## config.mk

```make
export PLATFORM = asap7
export DESIGN_NAME = fmac_stream_flat
export DESIGN_NICKNAME = d
export VERILOG_FILES = /design/src/rtl/fmac_stream_if.sv /design/src/rtl/fmac_stream.sv /design/src/flat_wrapper.sv
export SDC_FILE = /design/constraint.sdc
export NUM_CORES = 1
export LEC_CHECK = 0
export BUFFER_PORTS_ARGS = -buffer_cell BUFx2_ASAP7_75t_R
export CAP_MARGIN = 20
export CORE_MARGIN = 1.5
export CORE_UTILIZATION = 35
export CORNER = BC
export CTS_CLUSTER_DIAMETER = 20
export DETAILED_ROUTE_END_ITERATION = 12
export PLACE_DENSITY = 0.64
export SYNTH_ARGS = -nofsm -noshare
export SYNTH_HDL_FRONTEND = slang
export SYNTH_SLANG_ARGS = --single-unit
```

## constraint.sdc

```tcl
# times in ps, capacitances in fF
create_clock -name CLK -period 516 [get_ports CLK]
set_input_delay 0 -clock CLK [delete_from_list [all_inputs] [get_ports CLK]]
set_output_delay 0 -clock CLK [all_outputs]
set_load 2 [all_outputs]
```

## src/rtl/fmac_stream_if.sv

```systemverilog
// Stream bundle for fmac_stream: sample input stream, flush/threshold
// controls and the result output stream.
interface fmac_stream_if #(
    parameter int DATA_W  = 8,
    parameter int ACC_W   = 16,
    parameter int COUNT_W = 8
);
    logic               in_valid;
    logic               in_ready;
    logic [DATA_W-1:0]  x;
    logic [DATA_W-1:0]  y;
    logic               last;
    logic               clear;
    logic [ACC_W-1:0]   threshold;
    logic               out_valid;
    logic               out_ready;
    logic [ACC_W-1:0]   a;
    logic [COUNT_W-1:0] out_count;
    logic               out_over;
    logic               out_ovf;

    // MAC side
    modport slave (
        input  in_valid, x, y, last, clear, threshold, out_ready,
        output in_ready, out_valid, a, out_count, out_over, out_ovf
    );

    // Source/consumer side
    modport master (
        output in_valid, x, y, last, clear, threshold, out_ready,
        input  in_ready, out_valid, a, out_count, out_over, out_ovf
    );
endinterface

```

## src/rtl/fmac_stream.sv

```systemverilog
// Two-stage streaming multiply-accumulate. Stage 1 registers x*y, stage 2
// accumulates with optional saturation and emits a result on frame end or
// when the running sum exceeds the threshold.
module fmac_stream #(
    parameter int DATA_W   = 8,
    parameter int ACC_W    = 16,
    parameter int SIGNED   = 0,
    parameter int SATURATE = 1,
    parameter int COUNT_W  = 8
) (
    input  logic          CLK,
    input  logic          RESET,
    fmac_stream_if.slave  bus
);
    localparam int PW = 2 * DATA_W;
    localparam int SW = ACC_W + 1;
    localparam logic [ACC_W-1:0]   U_MAX   = '1;
    localparam logic [ACC_W-1:0]   S_MAX   = {1'b0, {(ACC_W-1){1'b1}}};
    localparam logic [ACC_W-1:0]   S_MIN   = {1'b1, {(ACC_W-1){1'b0}}};
    localparam logic [COUNT_W-1:0] CNT_MAX = '1;

    logic               s1_valid_q, s1_valid_d;
    logic [PW-1:0]      s1_p_q, s1_p_d;
    logic               s1_last_q, s1_last_d;
    logic [ACC_W-1:0]   acc_q, acc_d;
    logic [COUNT_W-1:0] cnt_q, cnt_d;
    logic               ovf_q, ovf_d;
    logic               out_valid_q, out_valid_d;
    logic [ACC_W-1:0]   a_q, a_d;
    logic [COUNT_W-1:0] out_count_q, out_count_d;
    logic               out_over_q, out_over_d;
    logic               out_ovf_q, out_ovf_d;

    logic               en;
    logic               hs;
    logic [PW-1:0]      prod;
    logic [ACC_W-1:0]   p_ext;
    logic [ACC_W:0]     sum;
    logic               ovf_now;
    logic [ACC_W-1:0]   sat_val;
    logic [ACC_W-1:0]   acc_next;
    logic [COUNT_W-1:0] cnt_next;
    logic               ovf_next;
    logic               exceed;

    // A held, unconsumed result freezes the whole pipe
    assign en            = !(out_valid_q && !bus.out_ready);
    assign bus.in_ready  = en && !bus.clear;
    assign hs            = bus.in_valid && bus.in_ready;

    assign bus.out_valid = out_valid_q;
    assign bus.a         = a_q;
    assign bus.out_count = out_count_q;
    assign bus.out_over  = out_over_q;
    assign bus.out_ovf   = out_ovf_q;

    // Product, extended sum, overflow detection, clamp/wrap and threshold compare
    always_comb begin
        prod    = '0;
        p_ext   = '0;
        sum     = '0;
        ovf_now = 1'b0;
        sat_val = '0;
        exceed  = 1'b0;
        if (SIGNED != 0) begin
            prod    = PW'($signed(bus.x)) * PW'($signed(bus.y));
            p_ext   = ACC_W'($signed(s1_p_q));
            sum     = SW'($signed(acc_q)) + SW'($signed(p_ext));
            // sum carries one guard bit, so its top bit is the true sign
            ovf_now = sum[ACC_W] ^ sum[ACC_W-1];
            sat_val = sum[ACC_W] ? S_MIN : S_MAX;
        end else begin
            prod    = PW'(bus.x) * PW'(bus.y);
            p_ext   = ACC_W'(s1_p_q);
            sum     = SW'(acc_q) + SW'(p_ext);
            ovf_now = sum[ACC_W];
            sat_val = U_MAX;
        end
        if (ovf_now && (SATURATE != 0)) begin
            acc_next = sat_val;
        end else begin
            acc_next = sum[ACC_W-1:0];
        end
        cnt_next = (cnt_q == CNT_MAX) ? cnt_q : cnt_q + 1'b1;
        ovf_next = ovf_q | ovf_now;
        if (SIGNED != 0) begin
            exceed = $signed(acc_next) > $signed(bus.threshold);
        end else begin
            exceed = acc_next > bus.threshold;
        end
    end

    // Pipeline, accumulator and output register next-state
    always_comb begin
        s1_valid_d  = s1_valid_q;
        s1_p_d      = s1_p_q;
        s1_last_d   = s1_last_q;
        acc_d       = acc_q;
        cnt_d       = cnt_q;
        ovf_d       = ovf_q;
        out_valid_d = out_valid_q && !bus.out_ready;
        a_d         = a_q;
        out_count_d = out_count_q;
        out_over_d  = out_over_q;
        out_ovf_d   = out_ovf_q;
        if (bus.clear) begin
            // flush wins over any emit this cycle; output register untouched
            s1_valid_d = 1'b0;
            acc_d      = '0;
            cnt_d      = '0;
            ovf_d      = 1'b0;
        end else if (en) begin
            s1_valid_d = hs;
            s1_p_d     = prod;
            s1_last_d  = bus.last;
            if (s1_valid_q) begin
                if (exceed || s1_last_q) begin
                    out_valid_d = 1'b1;
                    a_d         = acc_next;
                    out_count_d = cnt_next;
                    out_over_d  = exceed;
                    out_ovf_d   = ovf_next;
                    acc_d       = '0;
                    cnt_d       = '0;
                    ovf_d       = 1'b0;
                end else begin
                    acc_d = acc_next;
                    cnt_d = cnt_next;
                    ovf_d = ovf_next;
                end
            end
        end
    end

    // State registers with asynchronous reset
    always_ff @(posedge CLK or posedge RESET) begin
        if (RESET) begin
            s1_valid_q  <= 1'b0;
            s1_p_q      <= '0;
            s1_last_q   <= 1'b0;
            acc_q       <= '0;
            cnt_q       <= '0;
            ovf_q       <= 1'b0;
            out_valid_q <= 1'b0;
            a_q         <= '0;
            out_count_q <= '0;
            out_over_q  <= 1'b0;
            out_ovf_q   <= 1'b0;
        end else begin
            s1_valid_q  <= s1_valid_d;
            s1_p_q      <= s1_p_d;
            s1_last_q   <= s1_last_d;
            acc_q       <= acc_d;
            cnt_q       <= cnt_d;
            ovf_q       <= ovf_d;
            out_valid_q <= out_valid_d;
            a_q         <= a_d;
            out_count_q <= out_count_d;
            out_over_q  <= out_over_d;
            out_ovf_q   <= out_ovf_d;
        end
    end
endmodule

```

## src/flat_wrapper.sv

```systemverilog
// flat-port wrapper written by rule: the top's interface ports become plain ports
module fmac_stream_flat 
#(
    parameter int DATA_W   = 8,
    parameter int ACC_W    = 16,
    parameter int SIGNED   = 0,
    parameter int SATURATE = 1,
    parameter int COUNT_W  = 8
)
  (CLK, RESET, bus_in_valid, bus_x, bus_y, bus_last, bus_clear, bus_threshold, bus_out_ready, bus_in_ready, bus_out_valid, bus_a, bus_out_count, bus_out_over, bus_out_ovf);
  fmac_stream_if #(.DATA_W(DATA_W), .ACC_W(ACC_W), .COUNT_W(COUNT_W)) bus_i ();
  input  logic CLK;
  input  logic RESET;
  input wire logic [$bits(bus_i.in_valid)-1:0] bus_in_valid;
  input wire logic [$bits(bus_i.x)-1:0] bus_x;
  input wire logic [$bits(bus_i.y)-1:0] bus_y;
  input wire logic [$bits(bus_i.last)-1:0] bus_last;
  input wire logic [$bits(bus_i.clear)-1:0] bus_clear;
  input wire logic [$bits(bus_i.threshold)-1:0] bus_threshold;
  input wire logic [$bits(bus_i.out_ready)-1:0] bus_out_ready;
  output wire logic [$bits(bus_i.in_ready)-1:0] bus_in_ready;
  output wire logic [$bits(bus_i.out_valid)-1:0] bus_out_valid;
  output wire logic [$bits(bus_i.a)-1:0] bus_a;
  output wire logic [$bits(bus_i.out_count)-1:0] bus_out_count;
  output wire logic [$bits(bus_i.out_over)-1:0] bus_out_over;
  output wire logic [$bits(bus_i.out_ovf)-1:0] bus_out_ovf;
  assign bus_i.in_valid = bus_in_valid;
  assign bus_i.x = bus_x;
  assign bus_i.y = bus_y;
  assign bus_i.last = bus_last;
  assign bus_i.clear = bus_clear;
  assign bus_i.threshold = bus_threshold;
  assign bus_i.out_ready = bus_out_ready;
  assign bus_in_ready = bus_i.in_ready;
  assign bus_out_valid = bus_i.out_valid;
  assign bus_a = bus_i.a;
  assign bus_out_count = bus_i.out_count;
  assign bus_out_over = bus_i.out_over;
  assign bus_out_ovf = bus_i.out_ovf;
  fmac_stream #(.DATA_W(DATA_W), .ACC_W(ACC_W), .SIGNED(SIGNED), .SATURATE(SATURATE), .COUNT_W(COUNT_W)) u_core (.CLK(CLK), .RESET(RESET), .bus(bus_i));
endmodule
```

## asap7_excerpts/config.mk

```make
# Excerpt of asap7/config.mk
# The design's config.mk overrides what is set with ?=.
export DONT_USE_CELLS          = *x1p*_ASAP7* *xp*_ASAP7*
export DONT_USE_CELLS          += SDF* ICG*
export IO_PLACER_H             ?= M4
export IO_PLACER_V             ?= M5
export PLACE_DENSITY ?= 0.60
export MIN_ROUTING_LAYER       ?= M2
export MIN_CLK_ROUTING_LAYER   ?= M4
export MAX_ROUTING_LAYER       ?= M7
```

## asap7_excerpts/tech.lef

```lef
# Excerpt of asap7/lef/asap7_tech_1x_201209.lef
LAYER M1
  TYPE ROUTING ;
  DIRECTION VERTICAL ;
  PITCH 0.036 ;
  WIDTH 0.018 ;
END M1
LAYER M2
  TYPE ROUTING ;
  DIRECTION HORIZONTAL ;
  WIDTH 0.018 ;
  PITCH 0.045 0.036 ;
END M2
LAYER M3
  TYPE ROUTING ;
  DIRECTION VERTICAL ;
  PITCH 0.036 ;
  WIDTH 0.018 ;
END M3
LAYER M4
  TYPE ROUTING ;
  DIRECTION HORIZONTAL ;
  PITCH 0.048 ;
  WIDTH 0.024 ;
END M4
LAYER M5
  TYPE ROUTING ;
  DIRECTION VERTICAL ;
  PITCH 0.048 ;
  WIDTH 0.024 ;
END M5
LAYER M6
  TYPE ROUTING ;
  DIRECTION HORIZONTAL ;
  PITCH 0.064 ;
  WIDTH 0.032 ;
END M6
LAYER M7
  TYPE ROUTING ;
  DIRECTION VERTICAL ;
  PITCH 0.064 ;
  WIDTH 0.032 ;
  TYPE ROUTING ;
  DIRECTION VERTICAL ;
END M7
# Excerpt of asap7/lef/asap7sc7p5t_28_R_1x_220121a.lef
SITE asap7sc7p5t
  CLASS CORE ;
  SIZE 0.054 BY 0.270 ;
END asap7sc7p5t
```

## asap7_excerpts/setRC.tcl

```tcl
# Excerpt of asap7/setRC.tcl
# Resistance in kohm and capacitance in fF, per um of wire. Final timing uses extracted values instead.
set_layer_rc -layer M2 -resistance 4.62311E-02 -capacitance 1.84542E-01
set_layer_rc -layer M3 -resistance 3.63251E-02 -capacitance 1.53955E-01
set_layer_rc -layer M4 -resistance 2.03083E-02 -capacitance 1.89434E-01
set_layer_rc -layer M5 -resistance 1.93005E-02 -capacitance 1.71593E-01
set_layer_rc -layer M6 -resistance 1.18619E-02 -capacitance 1.76146E-01
set_layer_rc -layer M7 -resistance 1.25311E-02 -capacitance 1.47030E-01
set_wire_rc -signal -resistance 3.23151E-02 -capacitance 1.73323E-01
set_wire_rc -clock -resistance 5.13971E-02 -capacitance 1.44549E-01
```

## asap7_excerpts/cells.lib

```liberty
/* Parts of the Liberty data used for synthesis and timing (excerpt, values as in the source).
   Cells: for some kinds of gate, the type with the most instances after synthesis of the first run.
   It also covers part of the worst setup path after synthesis of the first run. Delay tables are
   given for some arcs of that path, cut to the rows and columns near its slews and loads. Of an
   arc's conditions, only those that set its delay on the path are kept. Further tables are
   examples, with their first few index points only. Units and nominal conditions, the same in each
   file, are given once. Everything else is left out. */
/* asap7/lib/NLDM/asap7sc7p5t_AO_RVT_FF_nldm_211120.lib.gz */
library (asap7sc7p5t_AO_RVT_FF_nldm_211120) {
  delay_model : table_lookup;
  capacitive_load_unit (1,ff);
  leakage_power_unit : "1pW";
  time_unit : "1ps";
  voltage_unit : "1V";
  nom_temperature : 0;
  nom_voltage : 0.77;
  operating_conditions (PVT_0P77V_0C) {
    process : 1;
    temperature : 0;
    voltage : 0.77;
  }
  lu_table_template (delay_template_7x7_x1) {
    variable_1 : input_net_transition;
    variable_2 : total_output_net_capacitance;
  }
  cell (AOI211x1_ASAP7_75t_R) {
    area : 0.17496;
    pin (Y) {
      direction : output;
      function : "(!A1 * !B * !C) + (!A2 * !B * !C)";
      timing () {
        related_pin : "A2";
        timing_sense : negative_unate;
        timing_type : combinational;
        cell_fall (delay_template_7x7_x1) {
          index_1 ("20, 40, 80");
          index_2 ("2.88, 5.76");
          values ( \
            "24.9554, 36.5249", \
            "31.0471, 42.5583", \
            "39.9187, 54.432" \
          );
        }
      }
    }
    pin (A1) {
      direction : input;
      capacitance : 0.91577;
    }
    pin (A2) {
      direction : input;
      capacitance : 0.997;
    }
    pin (B) {
      direction : input;
      capacitance : 0.975073;
    }
    pin (C) {
      direction : input;
      capacitance : 1.05968;
    }
  }
}
/* asap7/lib/NLDM/asap7sc7p5t_INVBUF_RVT_FF_nldm_220122.lib.gz */
library (asap7sc7p5t_INVBUF_RVT_FF_nldm_211120) {
  lu_table_template (delay_template_7x7_x1) {
    variable_1 : input_net_transition;
    variable_2 : total_output_net_capacitance;
  }
  cell (BUFx12f_ASAP7_75t_R) {
    area : 0.26244;
    pin (Y) {
      direction : output;
      function : "A";
      timing () {
        related_pin : "A";
        timing_sense : positive_unate;
        timing_type : combinational;
        cell_rise (delay_template_7x7_x1) {
          index_1 ("40, 80, 160");
          index_2 ("11.52, 23.04, 46.08");
          values ( \
            "21.0962, 24.3763, 30.2871", \
            "25.5927, 28.9187, 34.8112", \
            "31.2327, 34.75, 40.7354" \
          );
        }
      }
    }
    pin (A) {
      direction : input;
      capacitance : 2.60175;
    }
  }
  cell (INVx1_ASAP7_75t_R) {
    area : 0.04374;
    leakage_power () {
      value : 32.6162;
    }
    pin (Y) {
      direction : output;
      function : "!A";
    }
    pin (A) {
      direction : input;
      capacitance : 0.683716;
    }
  }
}
/* asap7/lib/NLDM/asap7sc7p5t_SIMPLE_RVT_FF_nldm_211120.lib.gz */
library (asap7sc7p5t_SIMPLE_RVT_FF_nldm_250407) {
  lu_table_template (delay_template_7x7) {
    variable_1 : input_net_transition;
    variable_2 : total_output_net_capacitance;
  }
  cell (AND2x2_ASAP7_75t_R) {
    area : 0.08748;
    cell_leakage_power : 91.3895;
    leakage_power () {
      value : 91.3895;
    }
    pin (Y) {
      direction : output;
      function : "(A * B)";
    }
    pin (A) {
      direction : input;
      capacitance : 0.565527;
    }
    pin (B) {
      direction : input;
      capacitance : 0.577011;
    }
  }
  cell (FAx1_ASAP7_75t_R) {
    area : 0.20412;
    pin (CON) {
      direction : output;
      function : "(!A * !B) + (!A * !CI) + (!B * !CI)";
      timing () {
        related_pin : "CI";
        timing_sense : negative_unate;
        timing_type : combinational;
        when : "(!A * B)";
        cell_rise (delay_template_7x7) {
          index_1 ("5, 10, 20");
          index_2 ("0.72, 1.44, 2.88");
          values ( \
            "13.4748, 17.357, 24.9282", \
            "14.9002, 18.8075, 26.4331", \
            "17.9819, 21.8717, 29.5052" \
          );
        }
      }
    }
    pin (SN) {
      direction : output;
      function : "(A * B * !CI) + (A * !B * CI) + (!A * B * CI) + (!A * !B * !CI)";
    }
    pin (A) {
      direction : input;
      capacitance : 2.04328;
    }
    pin (B) {
      direction : input;
      capacitance : 2.24198;
    }
    pin (CI) {
      direction : input;
      capacitance : 1.65129;
    }
  }
  cell (OR2x2_ASAP7_75t_R) {
    area : 0.08748;
    pin (Y) {
      direction : output;
      function : "(A) + (B)";
      timing () {
        related_pin : "A";
        timing_sense : positive_unate;
        timing_type : combinational;
        cell_fall (delay_template_7x7) {
          index_1 ("10, 20, 40");
          index_2 ("1.44, 2.88, 5.76");
          values ( \
            "17.8061, 20.2612, 24.362", \
            "20.041, 22.4971, 26.5933", \
            "23.4809, 26.0188, 30.2268" \
          );
        }
      }
    }
    pin (A) {
      direction : input;
      capacitance : 0.574119;
    }
    pin (B) {
      direction : input;
      capacitance : 0.572042;
    }
  }
  cell (XNOR2x1_ASAP7_75t_R) {
    area : 0.17496;
    pin (Y) {
      direction : output;
      function : "(A * B) + (!A * !B)";
      timing () {
        related_pin : "B";
        timing_sense : positive_unate;
        timing_type : combinational;
        when : "A";
        cell_fall (delay_template_7x7) {
          index_1 ("20, 40, 80");
          index_2 ("0.72, 1.44, 2.88");
          values ( \
            "17.4439, 19.1772, 22.3421", \
            "21.6984, 23.4853, 26.6843", \
            "27.6138, 29.4802, 32.7527" \
          );
        }
      }
    }
    pin (A) {
      direction : input;
      capacitance : 1.68122;
    }
    pin (B) {
      direction : input;
      capacitance : 1.69924;
    }
  }
}
/* asap7/lib/NLDM/asap7sc7p5t_SEQ_RVT_FF_nldm_220123.lib */
library (asap7sc7p5t_SEQ_RVT_FF_nldm_220123) {
  power_lut_template (passive_power_template_7x1) {
    variable_1 : input_transition_time;
  }
  cell (DFFASRHQNx1_ASAP7_75t_R) {
    area : 0.37908;
    leakage_power () {
      value : 190.671;
    }
    pin (QN) {
      direction : output;
      function : "IQN";
    }
    pin (CLK) {
      direction : input;
      capacitance : 0.503152;
      internal_power () {
        when : "(!D * !RESETN * !SETN * !QN)";
        rise_power (passive_power_template_7x1) {
          index_1 ("5, 10, 20");
          values ( \
            "0.3345, 0.32966, 0.324972" \
          );
        }
      }
    }
    pin (D) {
      direction : input;
      capacitance : 0.623429;
    }
    pin (RESETN) {
      direction : input;
      capacitance : 0.802909;
    }
    pin (SETN) {
      direction : input;
      capacitance : 1.16446;
    }
    ff (IQN,IQNN) {
      clear : "!SETN";
      clocked_on : "CLK";
      next_state : "!D";
      preset : "!RESETN";
    }
  }
}
```

Cells and area after synthesis of the first run, for the excerpt's cell types
- instances and area (cell ; number ; area (µm²)):
    INVx1 ; 99 ; 4.330
    AND2x2 ; 84 ; 7.348
    DFFASRHQNx1 ; 70 ; 26.536
    FAx1 ; 35 ; 7.144
    OR2x2 ; 23 ; 2.012
    AOI211x1 ; 5 ; 0.875
    BUFx12f ; 1 ; 0.262
    XNOR2x1 ; 1 ; 0.175
    types not in the excerpt (37) ; 458 ; 54.383
    all cells ; 776 ; 103.066

Cell delays on the worst setup path before layout of the first run
OpenSTA, ideal clock, no wires.
- path kind: register -> register
- clock arrival at the launching flip-flop: 0.0 ps
- arc by arc (cell ; pins ; transitions ; slew at the input (ps) ; fanout ; load (fF) ; arc delay (ps) ; arrival at the output (ps)):
    DFFASRHQNx1 ; CLK->QN ; rise->fall ; 0.0 ; 5 ; 3.88 ; 48.6 ; 48.6
    OR2x2 ; B->Y ; fall->fall ; 31.6 ; 1 ; 1.65 ; 23.8 ; 72.4
    FAx1 ; CI->CON ; fall->rise ; 9.2 ; 1 ; 1.32 ; 17.9 ; 90.3
    INVx2 ; A->Y ; rise->fall ; 33.8 ; 4 ; 4.01 ; 13.9 ; 104.1
    MAJx2 ; C->Y ; fall->fall ; 17.2 ; 2 ; 1.63 ; 22.9 ; 127.0
    AOI211x1 ; A2->Y ; fall->rise ; 10.0 ; 4 ; 3.27 ; 20.3 ; 147.3
    AOI211x1 ; A1->Y ; rise->fall ; 34.9 ; 5 ; 4.77 ; 33.6 ; 180.9
    OAI21x1 ; A1->Y ; fall->rise ; 53.8 ; 10 ; 8.40 ; 42.3 ; 223.3
    AOI211x1 ; A2->Y ; rise->fall ; 60.9 ; 4 ; 5.12 ; 45.9 ; 269.1
    XNOR2x1 ; B->Y ; fall->fall ; 63.2 ; 1 ; 0.63 ; 24.9 ; 294.0
    OR4x1 ; D->Y ; fall->fall ; 14.8 ; 3 ; 2.61 ; 33.7 ; 327.7
    OR2x2 ; A->Y ; fall->fall ; 19.4 ; 2 ; 1.15 ; 19.4 ; 347.1
    AO33x2 ; B3->Y ; fall->fall ; 7.5 ; 1 ; 1.33 ; 30.2 ; 377.3
    BUFx6f ; A->Y ; fall->fall ; 11.0 ; 10 ; 10.03 ; 17.3 ; 394.7
    NAND2x2 ; B->Y ; fall->rise ; 11.9 ; 10 ; 13.93 ; 25.7 ; 420.4
    BUFx12f ; A->Y ; rise->rise ; 49.3 ; 10 ; 11.91 ; 22.3 ; 442.6
    OAI22x1 ; B1->Y ; rise->fall ; 11.7 ; 1 ; 0.62 ; 8.5 ; 451.2
- arrival: 451.2 ps
- required time: 508.5 ps
- slack: 57.4 ps

==> results of run 1 <==
sequential cells by signal, summed over array words and instances, names as in the netlist, 8 cells and up:
| name | flops |
|---|---|
| u_core.acc_q | 16 |
| u_core.bus.a | 16 |
| u_core.bus.out_count | 8 |
| u_core.cnt_q | 8 |
| u_core.p_ext | 16 |
metal layers:
metal  routed length (um)  vias to the layer above  global-route usage [%]
M1                      -                     2728                       -
M6                      0                        0                       0
M5                     33                        0                    1.15
M7                      0                        -                       0
M3                    874                      257                    10.5
M2                    906                     4016                    15.6
M4                    125                       26                    1.18
worst max-delay path by stage:
stage | endpoint | startpoint
after floorplan | u_core.cnt_q[5] | u_core.acc_q[0]
after global placement | u_core.p_ext[15] | bus_x[1]
after detailed placement | u_core.p_ext[15] | bus_x[1]
after CTS | u_core.bus.a[13] | u_core.acc_q[0]
after global routing | u_core.bus.out_count[4] | u_core.acc_q[0]
final | u_core.bus.a[3] | u_core.p_ext[0]
cell usage after synthesis, types with 22 or more instances:
| master | n | area share, % |
|---|---|---|
| INVx1 | 99 | 4.2 |
| XNOR2x2 | 58 | 9.0 |
| OA21x2 | 53 | 5.2 |
| MAJx2 | 34 | 4.3 |
| OAI22x1 | 22 | 3.1 |
| OR2x2 | 23 | 2.0 |
| NAND2x1 | 33 | 2.8 |
| AO21x1 | 29 | 2.5 |
| FAx1 | 35 | 6.9 |
| XOR2x2 | 27 | 4.2 |
| AND2x2 | 84 | 7.1 |
| NOR2x1 | 25 | 2.1 |
| AOI21x1 | 24 | 2.7 |
| DFFASRHQNx1 | 70 | 26 |
stage by stage:
stage	setup slack [ps]	power, uW	hold slack, ps
2_1_floorplan	57.4	1120	4.88
3_3_place_gp	51.2	1210	18.2
3_5_place_dp	47.7	1220	18.1
4_1_cts	44.5	1360	0.0534
5_1_grt	28.4	1410	0.0496
6_report	42.7	1350	1.39
report_power, final:
| group | switching (uW) | total, uW | internal, uW |
|---|---|---|---|
| registers | 59.4 | 303 | 243 |
| logic | 422 | 910 | 488 |
| clock network | 83.7 | 142 | 58.2 |
| total | 565 | 1350 | 789 |
worst max-delay path, cell delays in order (launching register included):
cell and delay (ps):
DFFASRHQNx1 56, OR2x2 23, FAx1 18, INVx2 14, MAJx2 24, AOI211x1 22, AOI211x1 36, OA21x2 38
OA211x2 28, OR5x1 36, OR4x1 32, OR2x2 20, AO33x2 39, NOR2x2 35, OA21x2 27
logic make-up (layout without fill, tap and decap cells):
family / Yosys count / count (layout) / share of synthesized area [%]
xor+xnor: 86 / 86 / 13.4
simple gates: 230 / 230 / 20.3
compound gates: 188 / 188 / 22.3
other cells: 1 / 70 / 0.0424
flops: 70 / 70 / 25.7
buf+inv: 132 / 207 / 7.02
fa+ha+maj: 69 / 69 / 11.3
repair_timing:
action,in CTS,in global routing
gates resized for setup,0,0
hold buffers,20,1
endpoints found under the hold margin,35,1
endpoints found under the setup margin,0,0
cell usage in the layout (no fill, tap or decap), types with 4 or more instances in the layout:
cell	count
BUFx2	86
NAND2x1	33
XOR2x2	27
OA22x2	7
OAI22x1	22
OA211x2	10
OR3x1	20
AO21x1	29
DFFASRHQNx1	70
OR2x2	23
XNOR2x2	58
OA21x2	53
AND4x1	14
TIEHIx1	70
NOR2x1	25
FAx1	35
AO31x2	4
AOI21x1	24
AO211x2	4
BUFx3	4
AOI211x1	5
BUFx4	9
OR4x1	9
AND3x1	15
AND2x2	84
AO221x1	8
INVx1	98
MAJx2	34
OAI21x1	15
cell type report:
type	count	area [um2]	area share, %
clock inverters	6	0.744	0.644
clock buffers	10	1.09	0.946
multi-input cells	573	69.3	59.9
tie cells	70	3.06	2.65
inverters	100	4.40	3.81
repair buffers	91	6.77	5.86
flip-flops and latches	70	26.5	23.0
well taps	126	3.67	3.18
==> results.md, run 1 <==
* Peak supply drop at 0.00265 V
* Overall Global Routing Usage at 5.81%
* Rows at 63
* Gr ovfl total at 0
* Syn avg cell area at 0.133 um2
* Final Cell Area at 116 um2
* Vias per cell at 6.72
* DR WL/cell at 1.85 um
* CTS tree: done
* Asr flop ratio synth at 100%
* Clock skew at 3.09 ps
* Setup-failing EPs final at 0
* Clk sink count at 70
* DP Cell Count at 1,009
* Largest net degree at the start of global routing at 45
* CTS buffer count at 9
* Tcrit/Tclk final at 91.7%
* DRT iter0 DRCs at 228
* Synth Cell Area at 103 um2
* Final net count at 988
* Synth Flop Type: DFFASRHQNx1
* Initial Utilization at 35.4%
* Min Tclk post-route at 473 ps
* Reg-to-reg setup timing slack at 43 ps
* Area grow syn2layout at 12.1%
* Ratio of cells with drive above 1 in the final layout at 45.5%
* RSZ-0062 raised after global routing: no
* Clk Latency, worst-skew pair at 48 ps
* Number of synthesis warnings at 1
* Die height at 20.2 um
* Diodes inserted at 0
* Input/output buffers at 65
* TNS Setup at 0 ps
* Antenna Violating Nets Remaining at 0
* Number of max-cap violations at 0
* R2r startpoint: u_core.p_ext[0]
* Core region area at 291 um2
* HP Class: input pin to asynchronous set/reset pin
* Yosys reg bits at 70
* Post-DP Area at 112 um2
* Post-Syn Instances at 776
* Vias in the first global route at 6,339
* Layout fillers at 1,453
* Post-route DRC at 0
* Layout Utilization at 39.7%
* CP Class: register to register
* Dpl hpwl at 1560 um
* Fmax at 2110 MHz
* Post-CTS Setup Bufs at 0
* Critical path endpoint category: register
* Die area at 406 um2
* Worst r2r dst: u_core.bus.a[3]
* Total Wirelength at 1940 um
* Slew Limit Fails at 0
* Synth cell types at 45
* Worst-path clk slew at 20 ps
* Routability cong. at 0.553
* Critical Path RT at 550 ps
* Clk buf depth at 2
* First-pass GRT wire length at 3150 um
* Vias at 7,027
* Status: completed
* Clock root buffer master: BUFx4
* Die Wd at 20.2 um
* Pleak at 0.0696 uW
* R2R cell count at 14
* H-tree depth at 3
* DR pass1 iterations at 4
* Post-synthesis sequential area ratio at 25.7%
* Power Dens Cells at 11,700 nW/um2
* Fin. Hold Viols at 0
* Layout Cells excl Fill at 1,046
* Worst Setup Start Kind: register
* Rel. slew slack at 37.7%
* CP arrival at 507 ps
* Num ports at 66
* Worst-margin pin slew at 199 ps
* CP max FO at 18
No activity file was read; power rests on OpenSTA's default activity.
==> run 2: changes to the inputs <==
--- a/config.mk
+++ b/config.mk
@@ -12,7 +12,9 @@
 export CORNER = BC
 export CTS_CLUSTER_DIAMETER = 20
 export DETAILED_ROUTE_END_ITERATION = 12
+export MAX_ROUTING_LAYER = M5
 export PLACE_DENSITY = 0.64
+export SLEW_MARGIN = 25
 export SYNTH_ARGS = -nofsm -noshare
 export SYNTH_HDL_FRONTEND = slang
 export SYNTH_SLANG_ARGS = --single-unit
==> results.md, run 2 (same netlist as run 1, synthesis figures left out) <==
* Status: completed (unchanged)
* Area grow syn2layout at 12.2% (was 12.1%)
* Critical Path RT at 550 ps (about the same)
* RSZ-0062 raised after global routing: no (unchanged)
* Worst-path clk slew at 18 ps (was 20 ps)
* CP arrival at 507 ps (about the same)
* Most frequent cells in the layout: 98 x INVx1, 85 x BUFx2, 84 x AND2x2, 70 x DFFASRHQNx1, 70 x TIEHIx1 (was 98 x INVx1, 86 x BUFx2, 84 x AND2x2, 70 x DFFASRHQNx1, 70 x TIEHIx1)
* Worst-margin pin slew at 198 ps (was 199 ps)
* Slew Limit Fails at 0 (unchanged)
* H-tree depth at 3 (unchanged)
* Highest Signal Layer: M5 (unchanged)
* Final net count at 987 (was 988)
* Clock skew at 3.52 ps (was 3.09 ps)
* DR pass1 iterations at 2 (was 4)
* Critical path endpoint category: register (unchanged)
* Ratio of cells with drive above 1 in the final layout at 45.4% (was 45.5%)
* CP max FO at 18 (unchanged)
* Power Dens Cells at 11,800 nW/um2 (was 11,700 nW/um2)
* Largest net degree at the start of global routing at 45 (unchanged)
* Pleak at 0.0698 uW (was 0.0696 uW)
* Total Wirelength at 1920 um (was 1940 um)
* Detail Route M3 WL at 863 um (was 874 um)
* Gr ovfl total at 0 (unchanged)
* Power Total at 1370 uW (was 1350 uW)
* Setup-failing EPs final at 0 (unchanged)
* HP Class: input pin to asynchronous set/reset pin (unchanged)
* DP Cell Count at 1,009 (unchanged)
* Commonest non-fill, non-tap cell in the layout: INVx1 (unchanged)
* Clk sink count at 70 (unchanged)
* Worst Setup Start Kind: register (unchanged)
* Diodes inserted at 0 (unchanged)
* CP Class: register to register (unchanged)
* DRT iter0 DRCs at 148 (was 228)
* Overall Global Routing Usage at 7.54% (was 5.81%)
* Layout Cells excl Fill at 1,044 (was 1,046)
* CTS buffer count at 9 (unchanged)
* Core region area at 291 um2 (unchanged)
* Routability cong. at 0.607 (was 0.553)
* Fmax at 2120 MHz (was 2110 MHz)
* Antenna Violating Nets Remaining at 0 (unchanged)
* Input/output buffers at 65 (unchanged)
* Die area at 406 um2 (unchanged)
* Peak supply drop at 0.00312 V (was 0.00265 V)
* M2 WL at 896 um (was 906 um)
* Post-route DRC at 0 (unchanged)
* Rows at 63 (unchanged)
* Num ports at 66 (unchanged)
* Dpl hpwl at 1570 um (was 1560 um)
* TNS Setup at 0 ps (unchanged)
* Vias in the first global route at 6,403 (was 6,339)
* Fin. Hold Viols at 0 (unchanged)
* Min Tclk post-route at 473 ps (about the same)
* Number of max-cap violations at 0 (unchanged)
* Vias at 6,984 (was 7,027)
* Die height at 20.2 um (unchanged)
* Vias per cell at 6.69 (was 6.72)
* First-pass GRT wire length at 3150 um (about the same)
* Rel. slew slack at 38.2% (was 37.7%)
* DR WL/cell at 1.84 um (was 1.85 um)
* Clk Latency, worst-skew pair at 48 ps (about the same)
* Die Wd at 20.2 um (unchanged)
* Resize count post-CTS at 0 (unchanged)
* Clock root buffer master: BUFx4 (unchanged)
* Layout Utilization at 39.7% (about the same)
* Initial Utilization at 35.4% (unchanged)
* DR WL M4 at 126 um (was 125 um)
* Tcrit/Tclk final at 91.6% (was 91.7%)
* Clk buf depth at 2 (unchanged)
* CTS tree: done (unchanged)
run 2: area by class of cell:
cell class / instances / area, um2
Fill cell: 1493 / 175
Tap cell: 126 / 3.67
Clock buffer: 12 / 1.56
Timing Repair Buffer: 90 / 6.69
Multi-Input combinational cell: 573 / 69.3
Sequential cell: 70 / 26.5
Tie cell: 70 / 3.06
Inverter: 100 / 4.40
Clock inverter: 3 / 0.496
run 2: path summary, 6_finish.rpt:
check | from | endpoint | slack [ps] | cells after the start
min | RESET | u_core.bus.out_count[1] | 0.5 | 5
max reg2reg | u_core.acc_q[0] | u_core.bus.a[0] | 43 | 14
min in group CLK | bus_clear | u_core.s1_valid_q | 2 | 4
max | u_core.acc_q[0] | u_core.bus.a[0] | 43 | 14
max in group asynchronous | RESET | u_core.acc_q[9] | 476 | 5
min reg2reg | u_core.bus.out_count[6] | u_core.bus.out_count[6] | 38 | 1
run 2: layer usage:
layer  GRT usage, %  vias to the layer above
M7                -                        -
M5             1.13                        0
M6                -                        0
M1                -                     2724
M4             1.15                       30
M3             10.5                      285
M2             15.5                     3945
run 2: timing repair:
action / in CTS / in global routing
hold buffers: 20 / 0
endpoints found under the hold margin: 35 / 0
setup buffers: 0 / 0
run 2: critical path: stages (launching register included):
cell	delay, ps
DFFASRHQNx1	55
OR2x2	25
FAx1	18
INVx2	14
MAJx2	24
AOI211x1	22
AOI211x1	36
OA21x2	38
OA211x2	29
OR5x1	36
OR4x1	32
OR2x2	20
AO33x2	39
NOR2x2	34
OA21x2	27
run 2: power by group:
group / leakage (uW) / internal, uW / switching [uW]
Sequential: 0.00785 / 244 / 59.0
Combinational: 0.0605 / 488 / 421
Clock: 0.00152 / 80.4 / 77.8
run 2: per-stage QoR:
stage	cell area, um2	hold slack, ps	worst slack [ps]
global placement	112	18.2	51.4
floorplan	106	4.88	57.4
global route	116	0.208	29.5
finish	116	0.523	43.3
detailed placement	112	18.0	48.6
CTS	116	0.254	47.1
==> run 3: changes to the inputs <==
--- a/config.mk
+++ b/config.mk
@@ -8,12 +8,12 @@
 export BUFFER_PORTS_ARGS = -buffer_cell BUFx2_ASAP7_75t_R
 export CAP_MARGIN = 20
 export CORE_MARGIN = 1.5
-export CORE_UTILIZATION = 35
+export CORE_UTILIZATION = 55
 export CORNER = BC
 export CTS_CLUSTER_DIAMETER = 20
 export DETAILED_ROUTE_END_ITERATION = 12
 export MAX_ROUTING_LAYER = M5
-export PLACE_DENSITY = 0.64
+export PLACE_DENSITY = 0.87
 export SLEW_MARGIN = 25
 export SYNTH_ARGS = -nofsm -noshare
 export SYNTH_HDL_FRONTEND = slang
==> results.md, run 3 (same netlist as run 1, synthesis figures left out) <==
* Status: completed (unchanged)
* Clock skew at 3.29 ps (was 3.52 ps)
* Area grow syn2layout at 12.0% (was 12.2%)
* Worst-margin pin slew at 195 ps (was 198 ps)
* Worst Setup Start Kind: register (unchanged)
* Post-CTS Setup Bufs at 0 (unchanged)
* Rows at 50 (was 63)
* Clk sink count at 70 (unchanged)
* Critical Path RT at 550 ps (about the same)
* DRT iter0 DRCs at 109 (was 148)
* Die height at 16.7 um (was 20.2 um)
* Critical path endpoint category: register (unchanged)
* Commonest non-fill, non-tap cell in the layout: INVx1 (unchanged)
* Vias per cell at 6.98 (was 6.69)
* Worst-path clk slew at 19 ps (was 18 ps)
* Clk buf depth at 2 (unchanged)
* H-tree depth at 3 (unchanged)
* Number of max-cap violations at 0 (unchanged)
* First-pass GRT wire length at 3070 um (was 3150 um)
* Num ports at 66 (unchanged)
* Die Wd at 16.7 um (was 20.2 um)
* Dpl hpwl at 1460 um (was 1570 um)
* Vias in the first global route at 6,620 (was 6,403)
* Fin. Hold Viols at 0 (unchanged)
* Post-Place Worst Slack at 47.2 ps (was 48.6 ps)
* Total Wirelength at 1850 um (was 1920 um)
* TNS Setup at 0 ps (unchanged)
* CTS tree: done (unchanged)
* Clk Latency, worst-skew pair at 48 ps (about the same)
* Seq pwr share at 22.2% (was 22.1%)
* Core region area at 184 um2 (was 291 um2)
* Resize count post-CTS at 0 (unchanged)
* Tcrit/Tclk final at 92.5% (was 91.6%)
* Peak supply drop at 0.00320 V (was 0.00312 V)
* Hold_buf cts at 19 (was 20)
* Layout Utilization at 62.6% (was 39.7%)
* Sw Ratio at 41.2% (was 40.7%)
* Setup-failing EPs final at 0 (unchanged)
* Clock share of power at 11.1% (was 11.5%)
* Routability cong. at 0.587 (was 0.607)
* Post-route DRC at 0 (unchanged)
* Slew Limit Fails at 0 (unchanged)
* Final net count at 991 (was 987)
* Largest net degree at the start of global routing at 71 (was 45)
* Overall Global Routing Usage at 10.4% (was 7.54%)
* Input/output buffers at 65 (unchanged)
* HP Class: input pin to register (was input pin to asynchronous set/reset pin)
* RSZ-0062 raised after global routing: no (unchanged)
* DR WL/cell at 1.81 um (was 1.84 um)
* CP Class: register to register (unchanged)
* CP arrival at 511 ps (was 507 ps)
* Ratio of cells with drive above 1 in the final layout at 45.7% (was 45.4%)
* Antenna Violating Nets Remaining at 0 (unchanged)
* Pleak at 0.0705 uW (was 0.0698 uW)
* Clock root buffer master: BUFx4 (unchanged)
* CTS buffer count at 9 (unchanged)
* Power Dens Cells at 11,800 nW/um2 (about the same)
* Gr ovfl total at 0 (unchanged)
* CP max FO at 23 (was 18)
* Min Tclk post-route at 477 ps (was 473 ps)
* Initial Utilization at 55.9% (was 35.4%)
* Internal power at 803 uW (was 812 uW)
* PnR worst setup slack at 38.9 ps (was 43.3 ps)
* Fmax at 2100 MHz (was 2120 MHz)
* Most frequent cells in the layout: 98 x INVx1, 88 x BUFx2, 84 x AND2x2, 70 x DFFASRHQNx1, 70 x TIEHIx1 (was 98 x INVx1, 85 x BUFx2, 84 x AND2x2, 70 x DFFASRHQNx1, 70 x TIEHIx1)
* Diodes inserted at 0 (unchanged)
* Logic pwr share at 66.7% (was 66.4%)
* Rel. slew slack at 38.9% (was 38.2%)
* Die area at 279 um2 (was 406 um2)
* DR pass1 iterations at 4 (was 2)
* NetSw at 563 uW (was 558 uW)
* Vias at 7,139 (was 6,984)
* Layout fillers at 905 (was 1,493)
==> run 3: cell count changes in the layout (fill, tap and decap cells not counted) <==
cell,change
BUFx12,-1
BUFx16f,+2
BUFx2,+3
BUFx3,-1
CKINVDCx5p33,-1
INVx5,+3
==> run 3: power groups by stage <==
stage | Sequential [uW] | Combinational, uW | Clock, uW
after floorplan | 293 | 827 | 0
after global placement | 307 | 897 | 0
after detailed placement | 309 | 905 | 0
after CTS | 304 | 910 | 154
after global routing | 307 | 951 | 161
final | 303 | 911 | 152
==> run 3: path summary, 6_finish.rpt <==
check	from	end	slack, ps	cells past startpoint
hold / removal	bus_clear	u_core.s1_valid_q	2	4
max in group asynchronous	RESET	u_core.acc_q[12]	483	6
setup reg to reg	u_core.acc_q[0]	u_core.bus.out_count[1]	39	15
hold reg to reg	u_core.bus.out_count[6]	u_core.bus.out_count[6]	39	1
min in group asynchronous	RESET	u_core.bus.a[3]	6	6
setup / recovery	u_core.acc_q[0]	u_core.bus.out_count[1]	39	15
==> run 3: worst max-delay path, stage by stage, from the launching register on <==
cell and delay, ps:
DFFASRHQNx1 55, OR2x2 25, FAx1 18, INVx2 14
MAJx2 24, AOI211x1 22, AOI211x1 36, OA21x2 38
OA211x2 28, OR5x1 36, OR4x1 33, OR2x2 20
AO33x2 39, BUFx3 30, OR3x1 29, OAI21x1 7
==> run 3: layer usage <==
metal	routed length [um]	vias up	global-route usage, %
M1	-	2733	-
M2	723	3999	19.6
M3	928	366	16.3
M4	160	41	1.18
M5	38	0	1.80
M6	0	0	-
M7	0	-	-
==> run 3: final cells by class <==
cell class	count	area (um2)	area share, %
Clock inverter	5	0.481	0.417
Tap cell	100	2.92	2.53
Timing Repair Buffer	94	7.46	6.47
Inverter	100	4.40	3.81
Sequential cell	70	26.5	23.0
Multi-Input combinational cell	573	69.3	60.0
Tie cell	70	3.06	2.65
Clock buffer	11	1.33	1.15
==> run 3: per-stage QoR <==
step	total power (uW)	std cells	instance area, um2	hold WS [ps]
2_1_floorplan	1120	845	106	4.88
3_3_place_gp	1200	982	111	17.9
3_5_place_dp	1210	982	111	17.9
4_1_cts	1370	1017	115	0.604
5_1_grt	1420	1023	115	0.687
6_report	1370	1023	115	1.97
